### src/rtl/alu_pkg.sv
// alu_pkg: shared types and constants for the RV32I ALU-op decode stage.
//   alu_op_e  - 4-bit ALUop code consumed by the ALU ({funct7[5], funct3})
//   OPC_*     - major opcodes handled by the decoder
//   dec_t     - one decoded instruction entry, as held in the pipeline register
package alu_pkg;

    typedef enum logic [3:0] {
        ALU_ADD  = 4'b0000,
        ALU_SLL  = 4'b0001,
        ALU_SLT  = 4'b0010,
        ALU_SLTU = 4'b0011,
        ALU_XOR  = 4'b0100,
        ALU_SRL  = 4'b0101,
        ALU_OR   = 4'b0110,
        ALU_AND  = 4'b0111,
        ALU_SUB  = 4'b1000,
        ALU_SRA  = 4'b1101
    } alu_op_e;

    localparam logic [6:0] OPC_OP    = 7'b0110011;
    localparam logic [6:0] OPC_OPIMM = 7'b0010011;
    localparam logic [6:0] OPC_LUI   = 7'b0110111;

    localparam logic [6:0] F7_ZERO   = 7'b0000000;
    localparam logic [6:0] F7_ALT    = 7'b0100000;

    typedef struct packed {
        alu_op_e     alu_op;
        logic [4:0]  rs1;
        logic [4:0]  rs2;
        logic [4:0]  rd;
        logic [31:0] imm;
        logic        alub_src;
        logic        reg_we;
        logic        illegal;
    } dec_t;

endpackage

### src/rtl/alu_dec_comb.sv
// alu_dec_comb: purely combinational RV32I OP / OP-IMM / LUI decoder.
// Ports:
//   instr - raw 32-bit instruction word
//   dec   - decoded entry (ALUop, register indices, immediate, selects, illegal)
// Unsupported opcodes and bad funct7 values give illegal=1 with every control
// field cleared; register index fields are still passed through.
module alu_dec_comb
    import alu_pkg::*;
(
    input  logic [31:0] instr,
    output dec_t        dec
);

    logic [6:0] opcode;
    logic [2:0] funct3;
    logic [6:0] funct7;
    logic [4:0] shamt;

    assign opcode = instr[6:0];
    assign funct3 = instr[14:12];
    assign funct7 = instr[31:25];
    assign shamt  = instr[24:20];

    always_comb begin
        dec        = '0;
        dec.alu_op = ALU_ADD;
        dec.rs1    = instr[19:15];
        dec.rs2    = instr[24:20];
        dec.rd     = instr[11:7];

        case (opcode)
            OPC_OP: begin
                // funct7=0100000 is only meaningful for SUB and SRA
                if (funct7 == F7_ZERO ||
                    (funct7 == F7_ALT && (funct3 == 3'b000 || funct3 == 3'b101))) begin
                    dec.alu_op = alu_op_e'({funct7[5], funct3});
                    dec.reg_we = 1'b1;
                end else begin
                    dec.illegal = 1'b1;
                end
            end
            OPC_OPIMM: begin
                case (funct3)
                    3'b001: begin
                        if (funct7 == F7_ZERO) begin
                            dec.alu_op   = ALU_SLL;
                            dec.imm      = {27'b0, shamt};
                            dec.alub_src = 1'b1;
                            dec.reg_we   = 1'b1;
                        end else begin
                            dec.illegal = 1'b1;
                        end
                    end
                    3'b101: begin
                        if (funct7 == F7_ZERO || funct7 == F7_ALT) begin
                            dec.alu_op   = funct7[5] ? ALU_SRA : ALU_SRL;
                            dec.imm      = {27'b0, shamt};
                            dec.alub_src = 1'b1;
                            dec.reg_we   = 1'b1;
                        end else begin
                            dec.illegal = 1'b1;
                        end
                    end
                    default: begin
                        // no SUB form for immediates: bit 3 is always 0 here
                        dec.alu_op   = alu_op_e'({1'b0, funct3});
                        dec.imm      = {{20{instr[31]}}, instr[31:20]};
                        dec.alub_src = 1'b1;
                        dec.reg_we   = 1'b1;
                    end
                endcase
            end
            OPC_LUI: begin
                // LUI executes as x0 + imm, so rs1 is forced to x0
                dec.rs1      = 5'd0;
                dec.imm      = {instr[31:12], 12'b0};
                dec.alub_src = 1'b1;
                dec.reg_we   = 1'b1;
            end
            default: begin
                dec.illegal = 1'b1;
            end
        endcase

        if (dec.illegal) begin
            dec.alu_op   = ALU_ADD;
            dec.imm      = '0;
            dec.alub_src = 1'b0;
            dec.reg_we   = 1'b0;
        end
    end

endmodule

### src/rtl/alu_op_decoder.sv
// alu_op_decoder: registered decode stage between fetch and the RF/ALU datapath.
// One-entry pipeline register with valid/ready on both sides, latency 1,
// full throughput.
// Ports:
//   clk, rst           - clock, asynchronous active-high reset
//   in_valid/in_ready  - upstream handshake, instr accepted on in_valid & in_ready
//   instr              - raw instruction word
//   out_valid/out_ready- downstream handshake
//   alu_op, rs1, rs2, rd, imm, alub_src, reg_we, illegal - decoded entry
//   illegal_cnt        - saturating count of accepted illegal instructions
// Configuration: define ALU_DEC_ILLCNT_EN to build the illegal-instruction
// counter; without it illegal_cnt is tied to 0.
module alu_op_decoder
    import alu_pkg::*;
#(
    parameter int CNT_W = 16
) (
    input  logic             clk,
    input  logic             rst,
    input  logic             in_valid,
    output logic             in_ready,
    input  logic [31:0]      instr,
    output logic             out_valid,
    input  logic             out_ready,
    output logic [3:0]       alu_op,
    output logic [4:0]       rs1,
    output logic [4:0]       rs2,
    output logic [4:0]       rd,
    output logic [31:0]      imm,
    output logic             alub_src,
    output logic             reg_we,
    output logic             illegal,
    output logic [CNT_W-1:0] illegal_cnt
);

    dec_t dec_in;
    dec_t dec_q, dec_d;
    logic out_valid_q, out_valid_d;
    logic accept;

    alu_dec_comb u_dec (
        .instr (instr),
        .dec   (dec_in)
    );

    assign in_ready = !out_valid_q || out_ready;
    assign accept   = in_valid && in_ready;

    always_comb begin
        dec_d       = dec_q;
        out_valid_d = out_valid_q;
        if (accept) begin
            dec_d       = dec_in;
            out_valid_d = 1'b1;
        end else if (out_ready) begin
            // drained with nothing behind it: data fields keep their last value
            out_valid_d = 1'b0;
        end
    end

    always_ff @(posedge clk or posedge rst) begin
        if (rst) begin
            dec_q       <= '0;
            out_valid_q <= 1'b0;
        end else begin
            dec_q       <= dec_d;
            out_valid_q <= out_valid_d;
        end
    end

    assign out_valid = out_valid_q;
    assign alu_op    = dec_q.alu_op;
    assign rs1       = dec_q.rs1;
    assign rs2       = dec_q.rs2;
    assign rd        = dec_q.rd;
    assign imm       = dec_q.imm;
    assign alub_src  = dec_q.alub_src;
    assign reg_we    = dec_q.reg_we;
    assign illegal   = dec_q.illegal;

`ifdef ALU_DEC_ILLCNT_EN
    logic [CNT_W-1:0] cnt_q, cnt_d;

    always_comb begin
        cnt_d = cnt_q;
        if (accept && dec_in.illegal && cnt_q != {CNT_W{1'b1}}) begin
            cnt_d = cnt_q + CNT_W'(1);
        end
    end

    always_ff @(posedge clk or posedge rst) begin
        if (rst) begin
            cnt_q <= '0;
        end else begin
            cnt_q <= cnt_d;
        end
    end

    assign illegal_cnt = cnt_q;
`else
    assign illegal_cnt = '0;
`endif

endmodule

### config.mk
export PLATFORM = ihp-sg13g2
export DESIGN_NAME = alu_op_decoder
export DESIGN_NICKNAME = d
export VERILOG_FILES = /design/src/rtl/alu_pkg.sv /design/src/rtl/alu_dec_comb.sv /design/src/rtl/alu_op_decoder.sv
export SDC_FILE = /design/constraint.sdc
export NUM_CORES = 1
export LEC_CHECK = 0
export BUFFER_PORTS_ARGS = -buffer_cell sg13g2_buf_4
export CORE_ASPECT_RATIO = 2
export CORE_MARGIN = 24
export CORE_UTILIZATION = 50
export DETAILED_ROUTE_END_ITERATION = 16
export PLACE_DENSITY = 0.82
export SETUP_SLACK_MARGIN = 0.1
export SLEW_MARGIN = 10
export SYNTH_ARGS = -nofsm -noshare
export SYNTH_HDL_FRONTEND = slang
export SYNTH_SLANG_ARGS = --single-unit
### constraint.sdc
create_clock -name clk -period 1.71 [get_ports clk]
set_input_delay 0.0855 -clock clk [delete_from_list [all_inputs] [get_ports clk]]
set_output_delay 0.0855 -clock clk [all_outputs]
set_load 0.01 [all_outputs]
==> impl_metrics.py, run 1 <==
metrics = {
    "status": {
        "status": "completed",
    },
    "clocking": {
        "clk_pin_slew_worst_paths_ps": 50,
        "cts_tree": "done",
        "cts_setup_buffers": 0,
        "postCtsHoldBufs": 0,
        "cts_buffers": 9,
        "cts_resized": 0,
        "htreeDepth": 3,
        "cts_sinks": 55,
        "cts-root-buf": "buf_4",
        "cts_buffer_depth": 2,
        "clk_latency_ps": 230,
    },
    "detailed_routing": {
        "drt.antenna.violating_nets": 0,
        "detail_route.wl_per_cell_um": 30.0,
        "drc_errors": 0,
        "drtIter0Drc": 138,
        "route.vias.total": 2205,
        "drt-total-wl_um": 11300,
        "vias_per_cell": 5.83,
        "dr.pass1.iters": 4,
    },
    "die": {
        "tap_cells": 0,
        "core_area_um2": 8890,
        "initial_utilization_pct": 51.3,
        "die_x_um": 116,
        "placementRows": 35,
        "die_h_um": 183,
        "fp.dieArea_um2": 21100,
        "io_pins": 108,
    },
    "grt": {
        "grt_util_all_layers_pct": 7.36,
        "grt_pass1_vias": 2172,
        "grt_pass1_wl_um": 16700,
        "antenna_found_initial": 0,
        "grt_max_degree": 9,
        "overflow": 0,
    },
    "layout": {
        "instances_no_fill": 378,
        "nFillCells": 428,
        "seqCellArea_um2": 2690,
        "antenna_cells": 0,
        "layout_common_cells": "buf_4, nand2_1, dfrbpq_1, o21ai_1, buf_1",
        "drive_above_1_share_pct": 27.5,
        "nets": 415,
        "multi_input_area_um2": 1520,
        "syn_to_final_growth_pct": 33.0,
        "final_common_cell": "buf_4",
    },
    "placed_design": {
        "hpwl_um": 9710,
        "place_inst": 368,
        "gp_congestion": 0.566,
        "portBuffers": 91,
    },
    "hold_path": {
        "hold_class": "input port to flip-flop",
        "whs_endpoint": "out_valid$_DFFE_PP0P_",
        "hold_depth": 2,
        "min_from": "in_valid",
    },
    "worst_setup_path": {
        "path_buf_inv": 2,
        "rr_worst_depth": 7,
        "crit_slowest_cell": "buf_1",
        "cpPeakStageDelay_ps": 230,
        "cp.required_ps": 1820,
        "crit_top_cell": "buf_1",
        "r2r_start": "out_valid$_DFFE_PP0P_",
        "cp-start-kind": "flip-flop",
        "worstPathMaxFanout": 8,
        "endpoint_kind": "flip-flop",
        "crit_chain": "nand2b_1 > and2_1 > buf_1 > buf_1 > nand2_1 > or2_1 > nand3_1",
        "rrSetupSlack_ps": 450,
        "cp_data_arrival_time_ps": 1370,
        "path_class": "flip-flop to flip-flop",
        "timing.rr.end": "imm[16]$_DFFE_PP0P_",
        "path_delay_family": "simple AND/OR/NAND/NOR gates",
    },
    "sta": {
        "drv_fanout": 0,
        "worst_pin_slew_ps": 405,
        "drv_slew": 0,
        "setup_viol": 0,
        "rsz0062_at_grt": "no",
        "post-route-min-period_ps": 1260,
        "slew_headroom_pct": 83.9,
        "fmax_ghz": 0.792,
        "hold_viol": 0,
        "timing.final.crit_share_pct": 73.8,
        "skew_ps": 8.73,
        "setup_tns_ps": 0,
    },
    "synth": {
        "yosysUniqueCellTypes": 30,
        "syn_area_um2": 4560,
        "synthCells": 263,
        "ys_seq_area_share_pct": 59.1,
        "ys.flop_type": "dfrbpq_1",
        "ys_seq_elements": 55,
        "syn_area_per_cell_um2": 17.3,
        "yosysWarnings": 1,
    },
    "flow_run": {
        "maxCapViolCount": 0,
    },
    "power_and_ir_drop": {
        "power_mw": 2.55,
        "power_leakage_nw": 222,
        "power.density_nw_per_um2": 420,
        "peakVddDrop_mv": 6.84,
    },
}
synth_stat cells (2+ instances only):
master    count  share of area [%]
nor3_1        2               0.40
a22oi_1       3               0.71
buf_1        24                3.8
inv_1        11                1.3
nand3_1      26                5.2
nor2_1        2               0.32
a21oi_1       4               0.80
a21o_1        6                1.7
mux2_1        5                2.0
or2_1        15                3.0
dfrbpq_1     55                 59
buf_2         4               0.80
nand2_1      58                9.2
o21ai_1      28                5.6
nor2b_1       3               0.60
nand2b_1      3               0.60
how the worst max path moves through the flow:
stage                                     start                    end  slack [ps]  depth (start not counted)
after floorplan                             rst  alu_op[0]$_DFFE_PP0P_         450                          1
after global placement                 instr[6]    imm[11]$_DFFE_PP0P_         480                          7
after detailed placement               instr[6]    imm[11]$_DFFE_PP0P_         450                          7
after CTS                 out_valid$_DFFE_PP0P_    imm[16]$_DFFE_PP0P_         440                          7
after global routing      out_valid$_DFFE_PP0P_    imm[16]$_DFFE_PP0P_         350                          7
final                     out_valid$_DFFE_PP0P_    imm[16]$_DFFE_PP0P_         450                          7
per-layer routing:
layer	wire length [um]	vias to the layer above	global-route usage, %
Metal2	6410	1020	21.0
Metal5	0	-	0
Metal3	4450	66	9.88
Metal4	468	0	0
Metal1	-	1119	-
sequential cells by signal (all words and copies together) (netlist names):
| signal | flops |
|---|---|
| alu_op | 4 |
| alub_src | 1 |
| illegal | 1 |
| imm | 32 |
| out_valid | 1 |
| rd | 5 |
| reg_we | 1 |
| rs1 | 5 |
| rs2 | 5 |
through the flow:
| stage | hold slack (ps) | util (%) | setup WS [ps] | instance area, um^2 |
|---|---|---|---|---|
| 2_1_floorplan | 182 | - | 453 | 4670 |
| 3_3_place_gp | 252 | 66.7 | 475 | 5930 |
| 3_5_place_dp | 268 | 66.7 | 450 | 5930 |
| 4_1_cts | 24.6 | 68.2 | 440 | 6060 |
| 5_1_grt | 12.6 | 68.2 | 347 | 6060 |
| 6_report | 33.5 | 68.2 | 447 | 6060 |
worst register-to-register path, stage delays in order (launching register included):
cell      delay, ps
dfrbpq_1        180
nand2b_1         80
and2_1          220
buf_1           230
buf_1           160
nand2_1         110
or2_1           120
nand3_1          50
logic make-up (layout without fill, tap and decap cells):
family,Yosys count,in the layout,share of synthesized area [%]
and+or+nand+nor,119,119,22.2
DFF,55,55,59.1
AOI/OAI and AO/OA,41,41,8.75
buffers and inverters,41,141,7.44
muxes,5,5,1.99
other,1,16,0.159
xor gates and xnor gates,1,1,0.318
where the power goes:
part / internal (mW) / switching (mW)
clock: 0.196 / 0.256
combinational: 0.138 / 0.135
sequential: 1.80 / 0.0221
total: 2.13 / 0.413
cell type report:
class                   instances  share of cell area (%)
clock buffers                   9                    2.15
clock inverters                 1                  0.0898
inverters                      11                   0.987
multi-input cells             166                    25.0
flip-flops and latches         55                    44.4
tie cells                      16                    1.92
repair buffers                120                    25.4
Power figures use the tool's default switching activity.
==> run 2, diff against run 1 <==
--- a/config.mk
+++ b/config.mk
@@ -5,12 +5,13 @@
 export SDC_FILE = /design/constraint.sdc
 export NUM_CORES = 1
 export LEC_CHECK = 0
+export ABC_AREA = 1
 export BUFFER_PORTS_ARGS = -buffer_cell sg13g2_buf_4
 export CORE_ASPECT_RATIO = 2
 export CORE_MARGIN = 24
-export CORE_UTILIZATION = 50
+export CORE_UTILIZATION = 45
 export DETAILED_ROUTE_END_ITERATION = 16
-export PLACE_DENSITY = 0.82
+export PLACE_DENSITY = 0.78
 export SETUP_SLACK_MARGIN = 0.1
 export SLEW_MARGIN = 10
 export SYNTH_ARGS = -nofsm -noshare
==> constraint.sdc (replaced) <==
create_clock -name clk -period 1.09 [get_ports clk]
set_input_delay 0.0545 -clock clk [delete_from_list [all_inputs] [get_ports clk]]
set_output_delay 0.0545 -clock clk [all_outputs]
set_load 0.01 [all_outputs]
==> impl_metrics.py, run 2 <==
metrics = {
    "status": {
        "status": "completed",
    },
    "die": {
        "placementRows": 37,
        "die_h_um": 191,
        "core_area_um2": 9940,
        "tap_cells": 0,
        "initial_utilization_pct": 46.1,
        "fp.dieArea_um2": 22800,
        "die_x_um": 119,
        "io_pins": 108,
    },
    "sta": {
        "drv_fanout": 0,
        "drv_slew": 0,
        "fmax_ghz": 1.08,
        "worst_pin_slew_ps": 216,
        "skew_ps": 1.55,
        "worst_slack_ps": 161,
        "rsz0062_at_grt": "yes",
        "holdWs_ps": 65.3,
        "setup_viol": 0,
        "post-route-min-period_ps": 929,
        "hold_viol": 0,
        "setup_tns_ps": 0,
        "timing.final.crit_share_pct": 85.2,
        "slew_headroom_pct": 91.4,
    },
    "worst_setup_path": {
        "worstSetupStartpoint": "out_valid$_DFFE_PP0P_",
        "endpoint_kind": "flip-flop",
        "timing.rr.end": "rs1[1]$_DFFE_PP0P_",
        "critPathCapture": "rs1[1]$_DFFE_PP0P_",
        "cp.required_ps": 1140,
        "r2r_start": "out_valid$_DFFE_PP0P_",
        "path_class": "flip-flop to flip-flop",
        "worstPathMaxFanout": 7,
        "rrSetupSlack_ps": 160,
        "cp_data_arrival_time_ps": 980,
        "rr_worst_depth": 6,
        "cp-start-kind": "flip-flop",
    },
    "placed_design": {
        "hpwl_um": 9090,
        "portBuffers": 91,
        "dpl-instance-area_um2": 6070,
        "place_inst": 389,
        "gp_congestion": 0.543,
        "place_ws_ps": -0.111,
    },
    "layout": {
        "layout_common_cells": "buf_4, dfrbpq_1, nand2_1, inv_1",
        "syn_to_final_growth_pct": 38.7,
        "final_common_cell": "buf_4",
        "nets": 437,
        "postLayoutCoreUtil_pct": 64.0,
        "instances_no_fill": 400,
        "largest_register_ffs": 32,
        "antenna_cells": 0,
        "fin_area_um2": 6360,
        "drive_above_1_share_pct": 33.5,
    },
    "clocking": {
        "cts_buffers": 9,
        "htreeDepth": 3,
        "cts_tree": "done",
        "clk_pin_slew_worst_paths_ps": 30,
        "cts_sinks": 55,
        "cts_buffer_depth": 2,
        "clk_latency_ps": 170,
        "cts-root-buf": "buf_8",
    },
    "synth": {
        "syn_area_um2": 4580,
        "ys_seq_elements": 55,
        "synthTopCellsByCount": "dfrbpq_1, nand2_1, inv_1, buf_1, o21ai_1",
        "syn_area_per_cell_um2": 16.5,
        "synth.top_cell.area_share_pct": 58.8,
        "synth_area_leaders": "dfrbpq_1, nand2_1, a22oi_1",
        "yosys.area.top_type": "dfrbpq_1",
        "ys.flop_type": "dfrbpq_1",
        "yosysUniqueCellTypes": 26,
        "yosysWarnings": 1,
        "synthCells": 277,
        "ys_seq_area_share_pct": 58.8,
        "synthMostInstantiatedCell": "dfrbpq_1",
    },
    "power_and_ir_drop": {
        "power_frac_comb_pct": 10.5,
        "peakVddDrop_mv": 14.3,
        "power_mw": 4.40,
        "p_sw_share_pct": 15.8,
        "power.density_nw_per_um2": 692,
        "p_seq_share_pct": 65.4,
        "power_leakage_nw": 270,
        "power.share.clock_pct": 24.0,
        "p_switching_mw": 0.693,
        "p_int_mw": 3.71,
    },
    "grt": {
        "grt_util_all_layers_pct": 6.62,
        "grt_pass1_vias": 2222,
        "grt_max_degree": 9,
        "antenna_found_initial": 0,
        "overflow": 0,
        "grt_pass1_wl_um": 16100,
    },
    "detailed_routing": {
        "route.vias.total": 2193,
        "vias_per_cell": 5.48,
        "drt-total-wl_um": 10700,
        "detail_route.wl_per_cell_um": 26.7,
        "drc_errors": 0,
        "dr.pass1.iters": 4,
        "drt.antenna.violating_nets": 0,
        "drtIter0Drc": 161,
    },
    "hold_path": {
        "hold_class": "input port to flip-flop",
    },
    "flow_run": {
        "maxCapViolCount": 0,
    },
}
[run 2: changes by cell type in the layout (fill, tap and decap cells not counted), sizes merged, moves of 10 or more]
cell   before  now
inv        12   34
a22oi       3   20
or2        15    0
nor2        2   14
nand3      26   15
nor2b       3   13
[run 2: final cells by class]
class / count / area (um^2)
tie cells: 16 / 116
clock buffers: 9 / 212
flip-flops and latches: 55 / 2690
clock inverters: 1 / 5.44
multi-input cells: 158 / 1470
inverters: 33 / 196
repair buffers: 128 / 1670
fillers: 521 / 3580
[run 2: kinds of logic after synthesis]
logic type / count (synthesis) / synth area share, %
buf+inv: 63 / 9.58
compound gates: 51 / 11.3
other cells: 1 / 0.158
simple gates: 102 / 18.1
mux: 5 / 1.98
flops: 55 / 58.8
[run 2: worst min path at each step]
stage | startpoint | end | slack [ps] | depth (start not counted)
4_1_cts | instr[12] | alu_op[0]$_DFFE_PP0P_ | 60 | 3
5_1_grt | instr[12] | alu_op[0]$_DFFE_PP0P_ | 60 | 3
6_report | instr[12] | alu_op[0]$_DFFE_PP0P_ | 70 | 3
3_3_place_gp | in_valid | out_valid$_DFFE_PP0P_ | 240 | 3
2_1_floorplan | instr[12] | alu_op[0]$_DFFE_PP0P_ | 160 | 2
3_5_place_dp | in_valid | out_valid$_DFFE_PP0P_ | 240 | 3
[run 2: power groups by stage]
stage               Combinational (mW)  Clock, mW  Sequential [mW]
floorplan                        0.173          0             2.91
finish                           0.462       1.06             2.88
detailed placement               0.448          0             2.91
CTS                              0.457       1.07             2.88
global placement                 0.441          0             2.90
global route                     0.502       1.15             2.89
[run 2: layer usage]
layer   wire [um]  up-vias  track usage [%]
Metal5          0        -                0
Metal3       4250       38             8.96
Metal4        220        0                0
Metal2       6190      991             18.6
Metal1          -     1164                -
[run 2: repair_timing]
| item | CTS | global route |
|---|---|---|
| hold endpoints to repair | 0 | 0 |
| pin swaps | 0 | 1 |
| setup buffers | 1 | 0 |
| hold buffers | 0 | 0 |
| gates resized for setup | 5 | 10 |
| endpoints found under the setup margin | 22 | 33 |
[run 2: worst max-delay path: stages, from the launching register on]
cell and delay, ps:
dfrbpq_1 180, nor2b_2 90, nor2_2 90, buf_4 140
buf_2 120, buf_2 120, o21ai_1 70
==> run 3, diff against run 2 <==
--- a/config.mk
+++ b/config.mk
@@ -5,7 +5,6 @@
 export SDC_FILE = /design/constraint.sdc
 export NUM_CORES = 1
 export LEC_CHECK = 0
-export ABC_AREA = 1
 export BUFFER_PORTS_ARGS = -buffer_cell sg13g2_buf_4
 export CORE_ASPECT_RATIO = 2
 export CORE_MARGIN = 24
==> impl_metrics.py, run 3 (synthesized netlist as in run 1, its figures left out) <==
metrics = {
    "status": {
        "status": "completed",
    },
    "grt": {
        "grt_pass1_wl_um": 16500,
        "antenna_found_initial": 0,
        "overflow": 0,
        "grt_util_all_layers_pct": 6.90,
        "grt_pass1_vias": 2250,
        "grt_max_degree": 9,
    },
    "layout": {
        "postLayoutCoreUtil_pct": 63.7,
        "nFillCells": 508,
        "antenna_cells": 0,
        "syn_to_final_growth_pct": 38.8,
        "nets": 422,
        "drive_above_1_share_pct": 32.5,
        "instances_no_fill": 385,
        "largest_register_ffs": 32,
        "final_common_cell": "buf_4",
        "fin_area_um2": 6330,
        "layout_common_cells": "buf_4, nand2_1, dfrbpq_1, o21ai_1, nand3_1",
    },
    "die": {
        "tap_cells": 0,
        "die_h_um": 190,
        "core_area_um2": 9940,
        "placementRows": 37,
        "initial_utilization_pct": 45.9,
        "fp.dieArea_um2": 22700,
        "die_x_um": 119,
        "io_pins": 108,
    },
    "sta": {
        "fmax_ghz": 1.08,
        "drv_slew": 0,
        "worst_pin_slew_ps": 241,
        "skew_ps": 2.33,
        "worst_slack_ps": 163,
        "post-route-min-period_ps": 927,
        "setup_viol": 0,
        "holdWs_ps": 45.4,
        "slew_headroom_pct": 90.4,
        "rsz0062_at_grt": "yes",
        "setup_tns_ps": 0,
        "drv_fanout": 0,
        "hold_viol": 0,
        "timing.final.crit_share_pct": 85.0,
    },
    "detailed_routing": {
        "vias_per_cell": 5.69,
        "drt.antenna.violating_nets": 0,
        "detail_route.wl_per_cell_um": 28.9,
        "drtIter0Drc": 106,
        "dr.pass1.iters": 4,
        "drt-total-wl_um": 11100,
        "drc_errors": 0,
        "route.vias.total": 2192,
    },
    "clocking": {
        "clk_pin_slew_worst_paths_ps": 30,
        "cts-root-buf": "buf_8",
        "cts_buffers": 9,
        "cts_sinks": 55,
        "cts_setup_buffers": 0,
        "postCtsHoldBufs": 0,
        "htreeDepth": 3,
        "cts_buffer_depth": 2,
        "clk_latency_ps": 180,
        "cts_tree": "done",
    },
    "placed_design": {
        "hpwl_um": 9400,
        "place_inst": 375,
        "portBuffers": 91,
        "place_ws_ps": 28.9,
        "dpl-instance-area_um2": 6050,
        "gp_congestion": 0.558,
    },
    "hold_path": {
        "hold_depth": 2,
        "hold_class": "input port to flip-flop",
        "min_from": "in_valid",
        "whs_endpoint": "out_valid$_DFFE_PP0P_",
    },
    "worst_setup_path": {
        "r2r_start": "out_valid$_DFFE_PP0P_",
        "endpoint_kind": "flip-flop",
        "timing.rr.end": "imm[17]$_DFFE_PP0P_",
        "rrSetupSlack_ps": 160,
        "crit_chain": "nand2b_1 > and2_2 > buf_8 > buf_2 > nand2_1 > or2_1 > nand3_1",
        "cp_data_arrival_time_ps": 990,
        "cpPeakStageDelay_ps": 180,
        "crit_slowest_cell": "dfrbpq_1",
        "rr_worst_depth": 7,
        "path_buf_inv": 2,
        "worstPathMaxFanout": 8,
        "path_class": "flip-flop to flip-flop",
        "path_delay_family": "simple AND/OR/NAND/NOR gates",
        "worstSetupStartpoint": "out_valid$_DFFE_PP0P_",
        "cp-start-kind": "flip-flop",
        "cp.required_ps": 1150,
    },
    "power_and_ir_drop": {
        "peakVddDrop_mv": 11.0,
        "power.density_nw_per_um2": 694,
        "power_mw": 4.39,
        "power_leakage_nw": 274,
    },
    "flow_run": {
        "maxCapViolCount": 0,
    },
}
run 3: cell count changes in the layout (fill, tap and decap cells not counted), moves of 9 or more:
cell,delta
nor2_1,-9
inv_1,-18
nand3_1,+11
or2_1,+14
a22oi_1,-17
run 3: layout make-up:
type	instances	area [um^2]	area share, %
inverter	11	61.7	0.975
clock inverter	1	5.44	0.0860
multi-input combinational	166	1540	24.3
clock buffer	9	212	3.35
timing repair buffer	127	1700	26.8
tie	16	116	1.83
sequential	55	2690	42.6
run 3: worst max path at each step:
stage	to	slack (ps)	depth (start not counted)
after floorplan	illegal$_DFFE_PP0P_	100	6
after global placement	imm[3]$_DFFE_PP0P_	20	6
after detailed placement	imm[3]$_DFFE_PP0P_	30	6
after CTS	alu_op[3]$_DFFE_PP0P_	100	6
after global routing	illegal$_DFFE_PP0P_	90	6
final	imm[17]$_DFFE_PP0P_	160	7
run 3: what timing repair did:
action / CTS / global route
endpoints found under the setup margin: 10 / 33
pin swaps: 0 / 1
gates resized for setup: 5 / 11
run 3: routing by layer:
layer   wire, um  global-route usage [%]  up-vias
Metal3      4280                    9.17       49
Metal1         -                       -     1136
Metal2      6650                    19.5     1005
Metal5         2                       0        -
Metal4       194                   0.103        2
run 3: report_power, final:
group | switching (mW) | total [mW] | internal [mW]
clock network | 0.459 | 1.07 | 0.610
registers | 0.0328 | 2.87 | 2.84
logic | 0.211 | 0.451 | 0.240
